## src/rtl/thermostat_pkg.sv

```systemverilog
// Shared types and register-map constants for the multi-zone thermostat.
package thermostat_pkg;

    typedef enum logic [1:0] {
        MODE_IDLE  = 2'd0,
        MODE_HEAT  = 2'd1,
        MODE_COOL  = 2'd2,
        MODE_FAULT = 2'd3
    } mode_e;

    localparam logic [3:0] SP_BASE   = 4'd0;
    localparam logic [3:0] STAT_BASE = 4'd8;

    localparam int unsigned STAT_TEMP_LSB = 0;
    localparam int unsigned STAT_MODE_LSB = 16;

endpackage

```

## src/rtl/btn_debounce.sv

```systemverilog
// Button conditioner: 2-flop synchroniser, stability debounce and
// auto-repeat step pulse generator.
module btn_debounce #(
    parameter int unsigned DEBOUNCE_CYC = 50000,
    parameter int unsigned REPEAT_CYC   = 12500000
) (
    input  logic i_clk,
    input  logic i_rst_n,
    input  logic i_raw,
    input  logic i_inhibit,
    output logic o_level,
    output logic o_step
);

    localparam int unsigned DW = $clog2(DEBOUNCE_CYC + 1);
    localparam int unsigned RW = $clog2(REPEAT_CYC + 1);
    localparam logic [DW-1:0] DB_LAST  = DW'(DEBOUNCE_CYC - 1);
    localparam logic [RW-1:0] REP_LAST = RW'(REPEAT_CYC - 1);

    logic [1:0]    r_sync;
    logic [DW-1:0] r_db_cnt;
    logic          r_level;
    logic          r_level_q;
    logic [RW-1:0] r_rep;
    logic          r_step;
    logic          w_rise;

    assign w_rise  = r_level & ~r_level_q;
    assign o_level = r_level;
    assign o_step  = r_step;

    always_ff @(posedge i_clk) begin
        if (!i_rst_n) begin
            r_sync    <= '0;
            r_db_cnt  <= '0;
            r_level   <= 1'b0;
            r_level_q <= 1'b0;
            r_rep     <= '0;
            r_step    <= 1'b0;
        end else begin
            r_sync    <= {r_sync[0], i_raw};
            r_level_q <= r_level;
            // Counter runs only while the synchronised level disagrees with the debounced one.
            if (r_sync[1] == r_level) begin
                r_db_cnt <= '0;
            end else if (r_db_cnt == DB_LAST) begin
                r_level  <= r_sync[1];
                r_db_cnt <= '0;
            end else begin
                r_db_cnt <= r_db_cnt + DW'(1);
            end

            r_step <= 1'b0;
            if (i_inhibit || !r_level) begin
                r_rep <= '0;
            end else if (w_rise || r_rep == REP_LAST) begin
                r_step <= 1'b1;
                r_rep  <= '0;
            end else begin
                r_rep <= r_rep + RW'(1);
            end
        end
    end

endmodule

```

## src/rtl/zone_thermostat_ctrl.sv

```systemverilog
// Multi-zone thermostat: per-zone setpoints (buttons or Avalon-MM), hysteresis
// heat/cool FSM and sample-timeout fault detection.
module zone_thermostat_ctrl
    import thermostat_pkg::*;
#(
    parameter int unsigned NUM_ZONES    = 4,
    parameter int unsigned TEMP_W       = 8,
    parameter int unsigned TEMP_MIN     = 16,
    parameter int unsigned TEMP_MAX     = 30,
    parameter int unsigned SET_DEFAULT  = 22,
    parameter int unsigned HYST         = 2,
    parameter int unsigned DEBOUNCE_CYC = 50000,
    parameter int unsigned REPEAT_CYC   = 12500000,
    parameter int unsigned TIMEOUT_CYC  = 50000000
) (
    input  logic                          clk_clk,
    input  logic                          reset_reset_n,
    input  logic [1:0]                    btn,
    input  logic [2:0]                    zone_sel,
    input  logic [NUM_ZONES*TEMP_W-1:0]   temp_meas,
    input  logic [NUM_ZONES-1:0]          temp_valid,
    input  logic [3:0]                    avs_address,
    input  logic                          avs_read,
    input  logic                          avs_write,
    input  logic [31:0]                   avs_writedata,
    output logic [31:0]                   avs_readdata,
    output logic [NUM_ZONES-1:0]          heat,
    output logic [NUM_ZONES-1:0]          cool,
    output logic [NUM_ZONES*TEMP_W-1:0]   setpoint_flat,
    output logic [NUM_ZONES-1:0]          fault
);

    localparam int unsigned TW = $clog2(TIMEOUT_CYC + 1);
    localparam logic [TW-1:0]     TMO_MAX  = TW'(TIMEOUT_CYC);
    localparam logic [TW-1:0]     TMO_LAST = TW'(TIMEOUT_CYC - 1);
    localparam logic [TEMP_W-1:0] SP_MIN   = TEMP_W'(TEMP_MIN);
    localparam logic [TEMP_W-1:0] SP_MAX   = TEMP_W'(TEMP_MAX);
    localparam logic [TEMP_W-1:0] SP_DEF   = TEMP_W'(SET_DEFAULT);
    localparam logic [TEMP_W:0]   HYST_X   = (TEMP_W+1)'(HYST);

    function automatic logic [TEMP_W-1:0] f_clamp(input logic [TEMP_W-1:0] v);
        if (v < SP_MIN)      return SP_MIN;
        else if (v > SP_MAX) return SP_MAX;
        else                 return v;
    endfunction

    logic [TEMP_W-1:0] r_sp    [NUM_ZONES];
    logic [TEMP_W-1:0] r_temp  [NUM_ZONES];
    logic [TW-1:0]     r_tmo   [NUM_ZONES];
    mode_e             r_state [NUM_ZONES];
    mode_e             w_nxt   [NUM_ZONES];
    logic [NUM_ZONES-1:0] r_heat, r_cool, r_fault;
    logic [31:0]       r_readdata;
    logic [31:0]       w_rdata;

    logic        w_lvl_up, w_lvl_dn, w_step_up, w_step_dn, w_inhibit;
    logic        w_is_stat, w_wr_sp;
    logic [3:0]  w_off;
    logic [31:0] w_aidx, w_sidx;
    logic [TEMP_W:0] w_t9, w_sp9;
    logic        w_unused_wdata;

    assign w_inhibit      = w_lvl_up & w_lvl_dn;
    assign w_is_stat      = (avs_address >= STAT_BASE);
    assign w_off          = w_is_stat ? (avs_address - STAT_BASE) : (avs_address - SP_BASE);
    assign w_aidx         = 32'(w_off);
    assign w_sidx         = 32'(zone_sel);
    assign w_wr_sp        = avs_write & ~w_is_stat;
    assign w_unused_wdata = ^avs_writedata[31:TEMP_W];

    assign avs_readdata = r_readdata;
    assign heat         = r_heat;
    assign cool         = r_cool;
    assign fault        = r_fault;

    btn_debounce #(.DEBOUNCE_CYC(DEBOUNCE_CYC), .REPEAT_CYC(REPEAT_CYC)) u_btn_up (
        .i_clk(clk_clk), .i_rst_n(reset_reset_n), .i_raw(btn[0]),
        .i_inhibit(w_inhibit), .o_level(w_lvl_up), .o_step(w_step_up)
    );

    btn_debounce #(.DEBOUNCE_CYC(DEBOUNCE_CYC), .REPEAT_CYC(REPEAT_CYC)) u_btn_dn (
        .i_clk(clk_clk), .i_rst_n(reset_reset_n), .i_raw(btn[1]),
        .i_inhibit(w_inhibit), .o_level(w_lvl_dn), .o_step(w_step_dn)
    );

    // A valid sample takes priority over the timeout so FAULT can always be cleared.
    always_comb begin
        w_t9  = '0;
        w_sp9 = '0;
        for (int unsigned z = 0; z < NUM_ZONES; z++) begin
            w_nxt[z] = r_state[z];
            w_t9     = {1'b0, temp_meas[z*TEMP_W +: TEMP_W]};
            w_sp9    = {1'b0, r_sp[z]};
            if (temp_valid[z]) begin
                case (r_state[z])
                    MODE_IDLE: begin
                        if (w_t9 <= w_sp9 - HYST_X)      w_nxt[z] = MODE_HEAT;
                        else if (w_t9 >= w_sp9 + HYST_X) w_nxt[z] = MODE_COOL;
                    end
                    MODE_HEAT:  if (w_t9 >= w_sp9) w_nxt[z] = MODE_IDLE;
                    MODE_COOL:  if (w_t9 <= w_sp9) w_nxt[z] = MODE_IDLE;
                    default:    w_nxt[z] = MODE_IDLE;
                endcase
            end else if (r_tmo[z] == TMO_LAST) begin
                w_nxt[z] = MODE_FAULT;
            end
        end
    end

    always_comb begin
        w_rdata       = '0;
        setpoint_flat = '0;
        for (int unsigned z = 0; z < NUM_ZONES; z++) begin
            setpoint_flat[z*TEMP_W +: TEMP_W] = r_sp[z];
            if (w_aidx == z) begin
                if (!w_is_stat) begin
                    w_rdata[TEMP_W-1:0] = r_sp[z];
                end else begin
                    w_rdata[STAT_TEMP_LSB +: TEMP_W] = r_temp[z];
                    w_rdata[STAT_MODE_LSB +: 2]      = r_state[z];
                end
            end
        end
    end

    always_ff @(posedge clk_clk) begin
        if (!reset_reset_n) begin
            for (int unsigned z = 0; z < NUM_ZONES; z++) begin
                r_sp[z]    <= SP_DEF;
                r_temp[z]  <= '0;
                r_tmo[z]   <= '0;
                r_state[z] <= MODE_IDLE;
            end
            r_heat     <= '0;
            r_cool     <= '0;
            r_fault    <= '0;
            r_readdata <= '0;
        end else begin
            for (int unsigned z = 0; z < NUM_ZONES; z++) begin
                r_state[z] <= w_nxt[z];
                r_heat[z]  <= (w_nxt[z] == MODE_HEAT);
                r_cool[z]  <= (w_nxt[z] == MODE_COOL);
                r_fault[z] <= (w_nxt[z] == MODE_FAULT);
                if (temp_valid[z]) begin
                    r_temp[z] <= temp_meas[z*TEMP_W +: TEMP_W];
                    r_tmo[z]  <= '0;
                end else if (r_tmo[z] != TMO_MAX) begin
                    r_tmo[z] <= r_tmo[z] + TW'(1);
                end
                if (w_wr_sp && w_aidx == z) begin
                    r_sp[z] <= f_clamp(avs_writedata[TEMP_W-1:0]);
                end else if (w_sidx == z) begin
                    if (w_step_up && r_sp[z] < SP_MAX)      r_sp[z] <= r_sp[z] + TEMP_W'(1);
                    else if (w_step_dn && r_sp[z] > SP_MIN) r_sp[z] <= r_sp[z] - TEMP_W'(1);
                end
            end
            r_readdata <= avs_read ? w_rdata : '0;
        end
    end

endmodule

```

## config.mk

```make
export PLATFORM = ihp-sg13g2
export DESIGN_NAME = zone_thermostat_ctrl
export DESIGN_NICKNAME = d
export VERILOG_FILES = /design/src/rtl/thermostat_pkg.sv /design/src/rtl/btn_debounce.sv /design/src/rtl/zone_thermostat_ctrl.sv
export SDC_FILE = /design/constraint.sdc
export NUM_CORES = 1
export LEC_CHECK = 0
export BUFFER_PORTS_ARGS = -buffer_cell sg13g2_buf_1
export CORE_MARGIN = 17
export CORE_UTILIZATION = 46
export CTS_CLUSTER_SIZE = 4
export DETAILED_ROUTE_END_ITERATION = 10
export MAX_ROUTING_LAYER = Metal4
export PLACE_DENSITY = 0.67
export SETUP_SLACK_MARGIN = 0.1
export SLEW_MARGIN = 30
export SYNTH_ARGS = -nofsm -noshare
export SYNTH_HDL_FRONTEND = slang
export SYNTH_HIERARCHICAL = 1
export SYNTH_SLANG_ARGS = --single-unit
export TNS_END_PERCENT = 5
```

## constraint.sdc

```tcl
create_clock -name clk_clk -period 1.9 [get_ports clk_clk]
set_clock_uncertainty 0.05 [all_clocks]
set_input_delay 0.095 -clock clk_clk [delete_from_list [all_inputs] [get_ports clk_clk]]
set_output_delay 0.095 -clock clk_clk [all_outputs]
set_load 0.02 [all_outputs]
```

==> results.json, run 1 <==
{
  "status": "complete, but fails checks",
  "violations": "fanout limit",
  "slew-limit-headroom_pct": 82.4,
  "rsz0062_at_grt": "true",
  "synth_area_leaders": "dfrbpq_1 (42%), nor2_1 (6.5%), xnor2_1 (5.1%)",
  "synth-compound-area-share_pct": 11.1,
  "fmax_mhz": 570,
  "clock-root-buffer": "buf_8",
  "dr.pass1.iters": 5,
  "cp_max_fo": 8,
  "tightestPinTransition_ns": 0.441,
  "final-instance-count-excl-fill": 2715,
  "ys.flop_type": "dfrbpq_1",
  "p_leak_nw": 2160,
  "synthesis.area_um2": 33300,
  "grt_pass1_wl_um": 104000,
  "route.detailed.wl_per_inst_um": 23.9,
  "path_cells": "or4_1, nor2_1, xnor2_1, a21o_1, a221oi_1, nand3_1, o21ai_1, nor2b_1",
  "path_class": "reg2reg",
  "drive_above_1_share_pct": 6.11,
  "drv_cap": 0,
  "antenna_found_initial": 1,
  "drv_fanout": 1,
  "finalNetCount": 2790,
  "htree_levels": 4,
  "ios": 157,
  "gp_congestion": 0.643,
  "yosys_register_bits": 288,
  "grt_max_degree": 17,
  "holdWs_ns": 0.0328,
  "initial_core_util_pct": 46.8,
  "design_power_total_w": 0.0192,
  "hp-class": "in2reg",
  "cp.arrival_ns": 1.98,
  "ir_drop_uv": 8820,
  "clk_latency_ns": 0.41,
  "synth_most_common_cell": "nor2_1",
  "syn_avg_cell_area_um2": 14.6,
  "initialDrtViolationCount": 995,
  "rows": 70,
  "cts_buffer_depth": 3,
  "period_share_pct": 92.4,
  "insertedDiodeCount": 0,
  "ys.warnings.count": 5,
  "cts.sinks": 288,
  "synth_comb_area_leader": "simple AND/OR/NAND/NOR gates",
  "synth_cell_types": 37,
  "synth_top_area_cell": "dfrbpq_1",
  "syn_to_final_growth_pct": 20.9,
  "wirelength_um": 65000,
  "cpMaxStageDelayCell": "or4_1",
  "tapCellCount": 0,
  "cts-buffers-inserted": 89,
  "core_um2": 71100,
  "ys_seq_area_share_pct": 42.4,
  "ant_nets": 0,
  "hpwl_um": 49800,
  "yosys.area_share.simple_pct": 27.8,
  "drc_errors": 0,
  "finalHoldViolCount": 0,
  "die_area_um2": 91900,
  "grt_pass1_vias": 16300,
  "final_max_slew_viol_count": 0,
  "netlist_instances": 2289,
  "path_clk_slew_ns": 0.02,
  "period_needed_ns": 1.76,
  "setup_viol": 0,
  "gr-total-overflow": 0,
  "die_w_um": 303,
  "utilization_pct": 56.6,
  "fillCellCount": 3858,
  "port_buffers": 110,
  "slowest_delay_ns": 0.29,
  "synth_xor_area_share_pct": 9.06,
  "critPathRequiredTime_ns": 2.13,
  "cts_tree": "built",
  "num_vias": 16100,
  "cpLargestDelayFamily": "simple AND/OR/NAND/NOR gates",
  "powerDensity_nw_per_um2": 476,
  "end_kind": "flop",
  "place_inst": 2575,
  "synth_common_cells": "nor2_1 (297), dfrbpq_1 (288), buf_1 (206), nand2_1 (189), a21oi_1 (122)",
  "die_h_um": 303,
  "cp_num_buf_inv": 0,
  "synth.top_cell.area_share_pct": 42.4,
  "routed_via_density": 5.95,
  "synthMuxAreaShare_pct": 0.822,
  "tns_ns": 0,
  "start_kind": "flop",
  "track_usage_pct": 12.7
}
[report_power, final]
| group | internal [W] | total (W) | switching (W) |
|---|---|---|---|
| logic | 0.000315 | 0.000856 | 0.000541 |
| clock network | 0.00734 | 0.00991 | 0.00257 |
| registers | 0.00832 | 0.00839 | 0.0000658 |
| total | 0.0160 | 0.0192 | 0.00318 |
[per-stage QoR]
| step | setup WS [ns] | cell area [um2] |
|---|---|---|
| final | 0.145 | 40300 |
| after detailed placement | 0.101 | 35100 |
| after global placement | 0.140 | 35100 |
| after global routing | 0.0342 | 40300 |
| after CTS | 0.101 | 40000 |
| after floorplan | 0.103 | 35500 |
[worst min-delay path, cell delays in order]
cell	delay, ns
buf_1	0.09
buf_1	0.13
nand2_1	0.07
a21oi_1	0.06
[registers in the layout, indices dropped and copies added, names as in the netlist, 10 cells and up]
name,cells
u_btn_up/r_rep,24
r_tmo,104
u_btn_dn/r_rep,24
r_temp,32
r_sp,32
u_btn_up/r_db_cnt,16
u_btn_dn/r_db_cnt,16
avs_readdata,10
[layout by cell type (no fill, tap or decap), drive strengths merged]
| cell | instances |
|---|---|
| buf | 373 |
| nor2 | 301 |
| tiehi | 288 |
| dfrbpq | 288 |
| nand2 | 193 |
| a21oi | 122 |
| xnor2 | 118 |
| o21ai | 100 |
| xor2 | 90 |
| inv | 89 |
| nand3 | 85 |
| nand2b | 69 |
| nor3 | 68 |
| nand4 | 64 |
| nor4 | 61 |
| a221oi | 57 |
| and2 | 57 |
| nor2b | 47 |
| a22oi | 44 |
| dlygate4sd3 | 36 |
| a21o | 29 |
| or2 | 28 |
| and4 | 27 |
| and3 | 22 |
| tielo | 22 |
| mux2 | 13 |
| or3 | 10 |
| or4 | 8 |
| nand3b | 5 |
| mux4 | 1 |
[layer usage]
metal   GRT usage [%]  vias to the layer above  wire length (um)
Metal1              -                     8417                 -
Metal2           22.8                     7290             33500
Metal3           14.4                      440             28400
Metal4          0.540                        0              3110
Metal5              -                        -                 0
[kinds of logic after synthesis]
group,Yosys count
simple gates,1045
compound gates,352
other cells,4
mux,14
flops,288
buf+inv,378
xor+xnor,208
[path summary, 6_finish.rpt]
path / cells after the start / slack [ns] / end / start
worst max-delay path: 8 / 0.14 / fault[1] / r_sp[1][4]
worst min-delay path: 4 / 0.03 / r_temp[0][1] / temp_meas[1]
worst max register to register: 8 / 0.14 / fault[1] / r_sp[1][4]
worst min register to register: 1 / 0.21 / u_btn_dn/r_sync[1] / u_btn_dn/r_sync[0]
[layout make-up]
| class | instances | area, um2 | area share, % |
|---|---|---|---|
| tie | 310 | 2250 | 5.59 |
| sequential | 288 | 14100 | 35.1 |
| multi-input combinational | 1619 | 16300 | 40.6 |
| clock buffer | 97 | 4380 | 10.9 |
| timing repair buffer | 312 | 2680 | 6.65 |
| inverter | 89 | 484 | 1.20 |
[timing repair]
action	CTS	global route
hold buffers	36	0
gates resized for setup	0	42
endpoints found under the setup margin	0	49
setup buffers	0	7
hold endpoints to repair	47	0
Power figures use the tool's default switching activity.
==> run 2, diff against run 1 <==
--- a/config.mk
+++ b/config.mk
@@ -7,11 +7,11 @@
 export LEC_CHECK = 0
 export BUFFER_PORTS_ARGS = -buffer_cell sg13g2_buf_1
 export CORE_MARGIN = 17
-export CORE_UTILIZATION = 46
+export CORE_UTILIZATION = 55
 export CTS_CLUSTER_SIZE = 4
 export DETAILED_ROUTE_END_ITERATION = 10
 export MAX_ROUTING_LAYER = Metal4
-export PLACE_DENSITY = 0.67
+export PLACE_DENSITY = 0.79
 export SETUP_SLACK_MARGIN = 0.1
 export SLEW_MARGIN = 30
 export SYNTH_ARGS = -nofsm -noshare
==> run 2 against run 1 <==
  * Setup slack got worse by 0.0068 ns
  * Die area decreased by 15%
  * Cell area decreased by 0.35%
  * Highest routed layer unchanged
  * The run still ends with fanout limit unresolved
  * Clock-buffer cell count did not move
  * Total power about the same
  * Register-to-register slack is essentially flat
  * Sequential share of layout area rose by 0.091 points
  * First-iteration DRC count increased by 42%
==> results.json, run 2 (same netlist as run 1, synthesis figures left out) <==
{
  "start_kind": "flop",
  "violations": "fanout limit",
  "wl_metal3_um": 26600,
  "critPathRequiredTime_ns": 2.12,
  "cts_buffer_depth": 3,
  "syn_to_final_growth_pct": 20.4,
  "grt_pass1_wl_um": 104000,
  "multi_input_area_um2": 16300,
  "place_inst": 2573,
  "wl_metal2_um": 35100,
  "fmax_mhz": 568,
  "wirelength_um": 66300,
  "end_kind": "flop",
  "r2r_setup_slack_ns": 0.14,
  "die_w_um": 280,
  "drv_fanout": 1,
  "cts.sinks": 288,
  "setup_viol": 0,
  "final_max_slew_viol_count": 0,
  "cp_num_buf_inv": 1,
  "utilization_pct": 67.5,
  "finalNetCount": 2794,
  "num_vias": 16700,
  "final-instance-count-excl-fill": 2719,
  "final_common_cell": "nor2_1",
  "htree_levels": 4,
  "antenna_found_initial": 0,
  "wl_metal4_um": 4560,
  "grt_max_degree": 17,
  "reg.largest.list": "r_tmo (104), r_sp (32), r_temp (32)",
  "rows": 64,
  "seqCellArea_um2": 14100,
  "hp-class": "in2reg",
  "status": "complete, but fails checks",
  "period_needed_ns": 1.76,
  "clk_latency_ns": 0.40,
  "initialDrtViolationCount": 1410,
  "dp_slack_ns": 0.157,
  "route.detailed.wl_per_inst_um": 24.4,
  "largest_reg_flops": 104,
  "worst_slack_ns": 0.138,
  "port_buffers": 110,
  "clock-root-buffer": "buf_8",
  "hpwl_um": 49300,
  "cpLargestDelayFamily": "simple AND/OR/NAND/NOR gates",
  "final_cell_mix": "nor2_1 (297), tiehi (288), dfrbpq_1 (286)",
  "period_share_pct": 92.7,
  "r2r-start": "r_sp[3][4]",
  "track_usage_pct": 15.0,
  "hold_path_startpoint": "temp_meas[14]",
  "cp.arrival_ns": 1.99,
  "path_cells": "buf_2, and4_2, nand3_1, xor2_1, a221oi_1, nand3_1, a22oi_1, and2_1",
  "insertedDiodeCount": 0,
  "gr-total-overflow": 0,
  "cts-buffers-inserted": 89,
  "grt_pass1_vias": 16200,
  "slew-limit-headroom_pct": 84.2,
  "tns_ns": 0,
  "routed_via_density": 6.15,
  "path_class": "reg2reg",
  "dr.pass1.iters": 5,
  "fillCellCount": 2780,
  "cp-startpoint": "r_sp[3][4]",
  "ant_nets": 0,
  "drv_cap": 0,
  "initial_core_util_pct": 56.0,
  "cp_max_fo": 7,
  "drc_errors": 0,
  "p_leak_nw": 1470,
  "die_area_um2": 78500,
  "rsz0062_at_grt": "true",
  "slowest_delay_ns": 0.24,
  "ir_drop_uv": 11900,
  "ios": 157,
  "cts_tree": "built",
  "gp_congestion": 0.619,
  "drive_above_1_share_pct": 5.08,
  "path_clk_slew_ns": 0.02,
  "die_h_um": 280,
  "core_um2": 59500,
  "tightestPinTransition_ns": 0.397,
  "tapCellCount": 0,
  "powerDensity_nw_per_um2": 477,
  "finalHoldViolCount": 0,
  "largest-register": "r_tmo",
  "holdWs_ns": 0.0302,
  "cpMostUsedCell": "nand3_1",
  "cpMaxStageDelayCell": "dfrbpq_1"
}
run 2: changes by cell type in the layout (fill, tap and decap cells not counted), sizes merged:
cell / previous run / this run
buf: 373 / 383
dlygate4sd3: 36 / 30
run 2: what timing repair did:
item,4_1_cts,5_1_grt
setup buffers,2,17
gates resized for setup,0,16
cloned,0,0
pin swaps,1,17
endpoints found under the hold margin,33,0
setup endpoints to repair,1,38
hold buffers,30,0
run 2: worst reg2reg max path, stage by stage, from the launching register on:
cell and delay (ns):
dfrbpq_1 0.24, buf_2 0.15, and4_2 0.24, nand3_1 0.17
xor2_1 0.13, a221oi_1 0.15, nand3_1 0.13, a22oi_1 0.22
and2_1 0.14
run 2: power breakdown:
part | internal, W | switching (W) | total, W
registers | 0.00832 | 0.0000647 | 0.00839
clock network | 0.00734 | 0.00258 | 0.00992
logic | 0.000301 | 0.000544 | 0.000845
run 2: final timing paths:
check | end | depth (start not counted)
worst max-delay path | heat[3] | 8
worst min-delay path | r_temp[1][6] | 4
worst max register to register | heat[3] | 8
worst min register to register | u_btn_dn/r_sync[1] | 1
run 2: area by class of cell:
| type | instances | area share, % |
|---|---|---|
| multi-input combinational | 1619 | 40.6 |
| sequential | 288 | 35.2 |
| clock buffer | 97 | 10.9 |
| timing repair buffer | 316 | 6.48 |
| tie | 310 | 5.61 |
| inverter | 89 | 1.21 |
run 2: metal layers:
metal / vias to the layer above / GRT usage (%) / part of all wire (%)
Metal5: - / - / 0
Metal4: 0 / 1.00 / 6.9
Metal3: 692 / 15.6 / 40
Metal2: 7572 / 28.2 / 53
Metal1: 8447 / - / -
run 2: through the flow:
step / power, W / area, um2
final: 0.0192 / 40100
after global placement: 0.00918 / 35000
after CTS: 0.0192 / 39900
after floorplan: 0.00903 / 35500
after global routing: 0.0196 / 40100
after detailed placement: 0.00920 / 35000
==> run 3, diff against run 2 <==
--- a/config.mk
+++ b/config.mk
@@ -10,7 +10,7 @@
 export CORE_UTILIZATION = 55
 export CTS_CLUSTER_SIZE = 4
 export DETAILED_ROUTE_END_ITERATION = 10
-export MAX_ROUTING_LAYER = Metal4
+export GPL_TIMING_DRIVEN = 1
 export PLACE_DENSITY = 0.79
 export SETUP_SLACK_MARGIN = 0.1
 export SLEW_MARGIN = 30
==> run 3 against run 2 <==
  * The run still ends with fanout limit unresolved
  * Worst hold slack better by 0.0063 ns
  * Via count hardly changed
  * Non-clock buffer count is 1 higher
  * Register-to-register slack hardly changed
  * Critical path type unchanged
==> results.json, run 3 (same netlist as run 1, synthesis figures left out) <==
{
  "status": "complete, but fails checks",
  "path_cells": "buf_2, and4_2, nand3_1, xor2_1, a221oi_1, nand3_1, a22oi_1, and2_1",
  "final_cell_mix": "nor2_1 (296), tiehi (288), dfrbpq_1 (286)",
  "drv_cap": 0,
  "largest-register": "r_tmo",
  "initial_core_util_pct": 56.0,
  "clkPwrFrac_pct": 51.8,
  "die_area_um2": 78500,
  "fillCellCount": 2776,
  "multi_input_area_um2": 16300,
  "netSwitchingPower_w": 0.00319,
  "gp_congestion": 0.501,
  "cpMaxStageDelayCell": "dfrbpq_1",
  "internal_power_w": 0.0160,
  "critPathRequiredTime_ns": 2.12,
  "num_vias": 16700,
  "p_leak_nw": 1470,
  "clock-root-buffer": "buf_8",
  "violations": "fanout limit",
  "gr-total-overflow": 0,
  "syn_to_final_growth_pct": 20.5,
  "drive_above_1_share_pct": 5.11,
  "initialDrtViolationCount": 1406,
  "grt_pass1_wl_um": 104000,
  "fmax_mhz": 566,
  "wirelength_um": 66100,
  "ant_nets": 0,
  "cts_tree": "built",
  "reg.largest.list": "r_tmo (104), r_sp (32), r_temp (32)",
  "power_frac_comb_pct": 4.4,
  "rows": 64,
  "hpwl_um": 49300,
  "tightestPinTransition_ns": 0.413,
  "path_class": "reg2reg",
  "tns_ns": 0,
  "antenna_found_initial": 0,
  "swShare_pct": 16.7,
  "grt_pass1_vias": 16100,
  "powerDensity_nw_per_um2": 477,
  "power_frac_seq_pct": 43.8,
  "setup_viol": 0,
  "port_buffers": 110,
  "period_needed_ns": 1.77,
  "core_um2": 59500,
  "dr.pass1.iters": 5,
  "cts_buffer_depth": 3,
  "end_kind": "flop",
  "die_h_um": 280,
  "final_max_slew_viol_count": 0,
  "hp-class": "in2reg",
  "path_clk_slew_ns": 0.02,
  "final_common_cell": "nor2_1",
  "rsz0062_at_grt": "true",
  "ir_drop_uv": 11900,
  "slowest_delay_ns": 0.24,
  "clk_latency_ns": 0.40,
  "cp.arrival_ns": 1.99,
  "track_usage_pct": 10.9,
  "route.detailed.wl_per_inst_um": 24.3,
  "routed_via_density": 6.14,
  "cp_max_fo": 7,
  "tapCellCount": 0,
  "period_share_pct": 93.0,
  "cts-buffers-inserted": 89,
  "insertedDiodeCount": 0,
  "cpMostUsedCell": "nand3_1",
  "holdWs_ns": 0.0365,
  "drv_fanout": 1,
  "seqCellArea_um2": 14100,
  "start_kind": "flop",
  "die_w_um": 280,
  "largest_reg_flops": 104,
  "slew-limit-headroom_pct": 83.5,
  "cts.sinks": 288,
  "ios": 157,
  "drc_errors": 0,
  "finalHoldViolCount": 0,
  "htree_levels": 4,
  "finalNetCount": 2795,
  "grt_max_degree": 17
}
-- run 3: cell types whose count changed in the layout (fill, tap and decap cells not counted), sizes merged --
cell  delta
buf      +1
-- run 3: area by class of cell --
class                   instances  area share [%]
clock buffers                  97            10.9
inverters                      89            1.21
multi-input cells            1619            40.6
flip-flops and latches        288            35.2
tie cells                     310            5.61
repair buffers                317            6.49
-- run 3: what timing repair did --
action,in CTS,in global routing
resized for setup,0,17
endpoints found under the setup margin,1,38
setup buffers,2,18
endpoints found under the hold margin,33,0
cloned,0,0
pin swaps,1,19
hold buffers,30,0
-- run 3: metrics by stage --
stage                     std cells  total power, W  utilization (%)  setup WS [ns]  cell area, um2
after floorplan                2595         0.00903                -          0.103           35500
after global placement         2573         0.00918             58.9          0.212           35000
after detailed placement       2573         0.00920             58.9          0.157           35000
after CTS                      2702          0.0192             67.1          0.133           39900
after global routing           2720          0.0196             67.5         0.0334           40100
final                          2720          0.0192             67.5          0.133           40100
-- run 3: final timing paths --
| path | start | endpoint | slack [ns] | depth (start not counted) |
|---|---|---|---|---|
| setup / recovery | r_sp[3][4] | heat[3] | 0.13 | 8 |
| hold / removal | temp_meas[14] | r_temp[1][6] | 0.04 | 4 |
| setup reg to reg | r_sp[3][4] | heat[3] | 0.13 | 8 |
| hold reg to reg | u_btn_dn/r_sync[0] | u_btn_dn/r_sync[1] | 0.21 | 1 |
-- run 3: power groups by stage --
| stage | Sequential [W] | Clock, W | Combinational [W] |
|---|---|---|---|
| detailed placement | 0.00844 | 0 | 0.000760 |
| global placement | 0.00844 | 0 | 0.000740 |
| finish | 0.00839 | 0.00992 | 0.000846 |
| floorplan | 0.00842 | 0 | 0.000609 |
| global route | 0.00840 | 0.0102 | 0.000938 |
| CTS | 0.00838 | 0.00996 | 0.000811 |
-- run 3: worst max-delay path: cells and delay by family (launching register included) --
kind | cells | cell delay, ns
buffers and inverters | 1 | 0.15
DFF | 1 | 0.24
AOI/OAI and AO/OA | 2 | 0.38
xor gates and xnor gates | 1 | 0.13
and+or+nand+nor | 4 | 0.69
-- run 3: layer usage --
metal	vias up	part of all wire (%)	global-route usage (%)	wire [um]
Metal1	8453	-	-	-
Metal2	7530	53	28.3	34900
Metal3	709	40	15.7	26500
Metal4	15	7.2	0.932	4750
Metal5	-	0.085	0	56
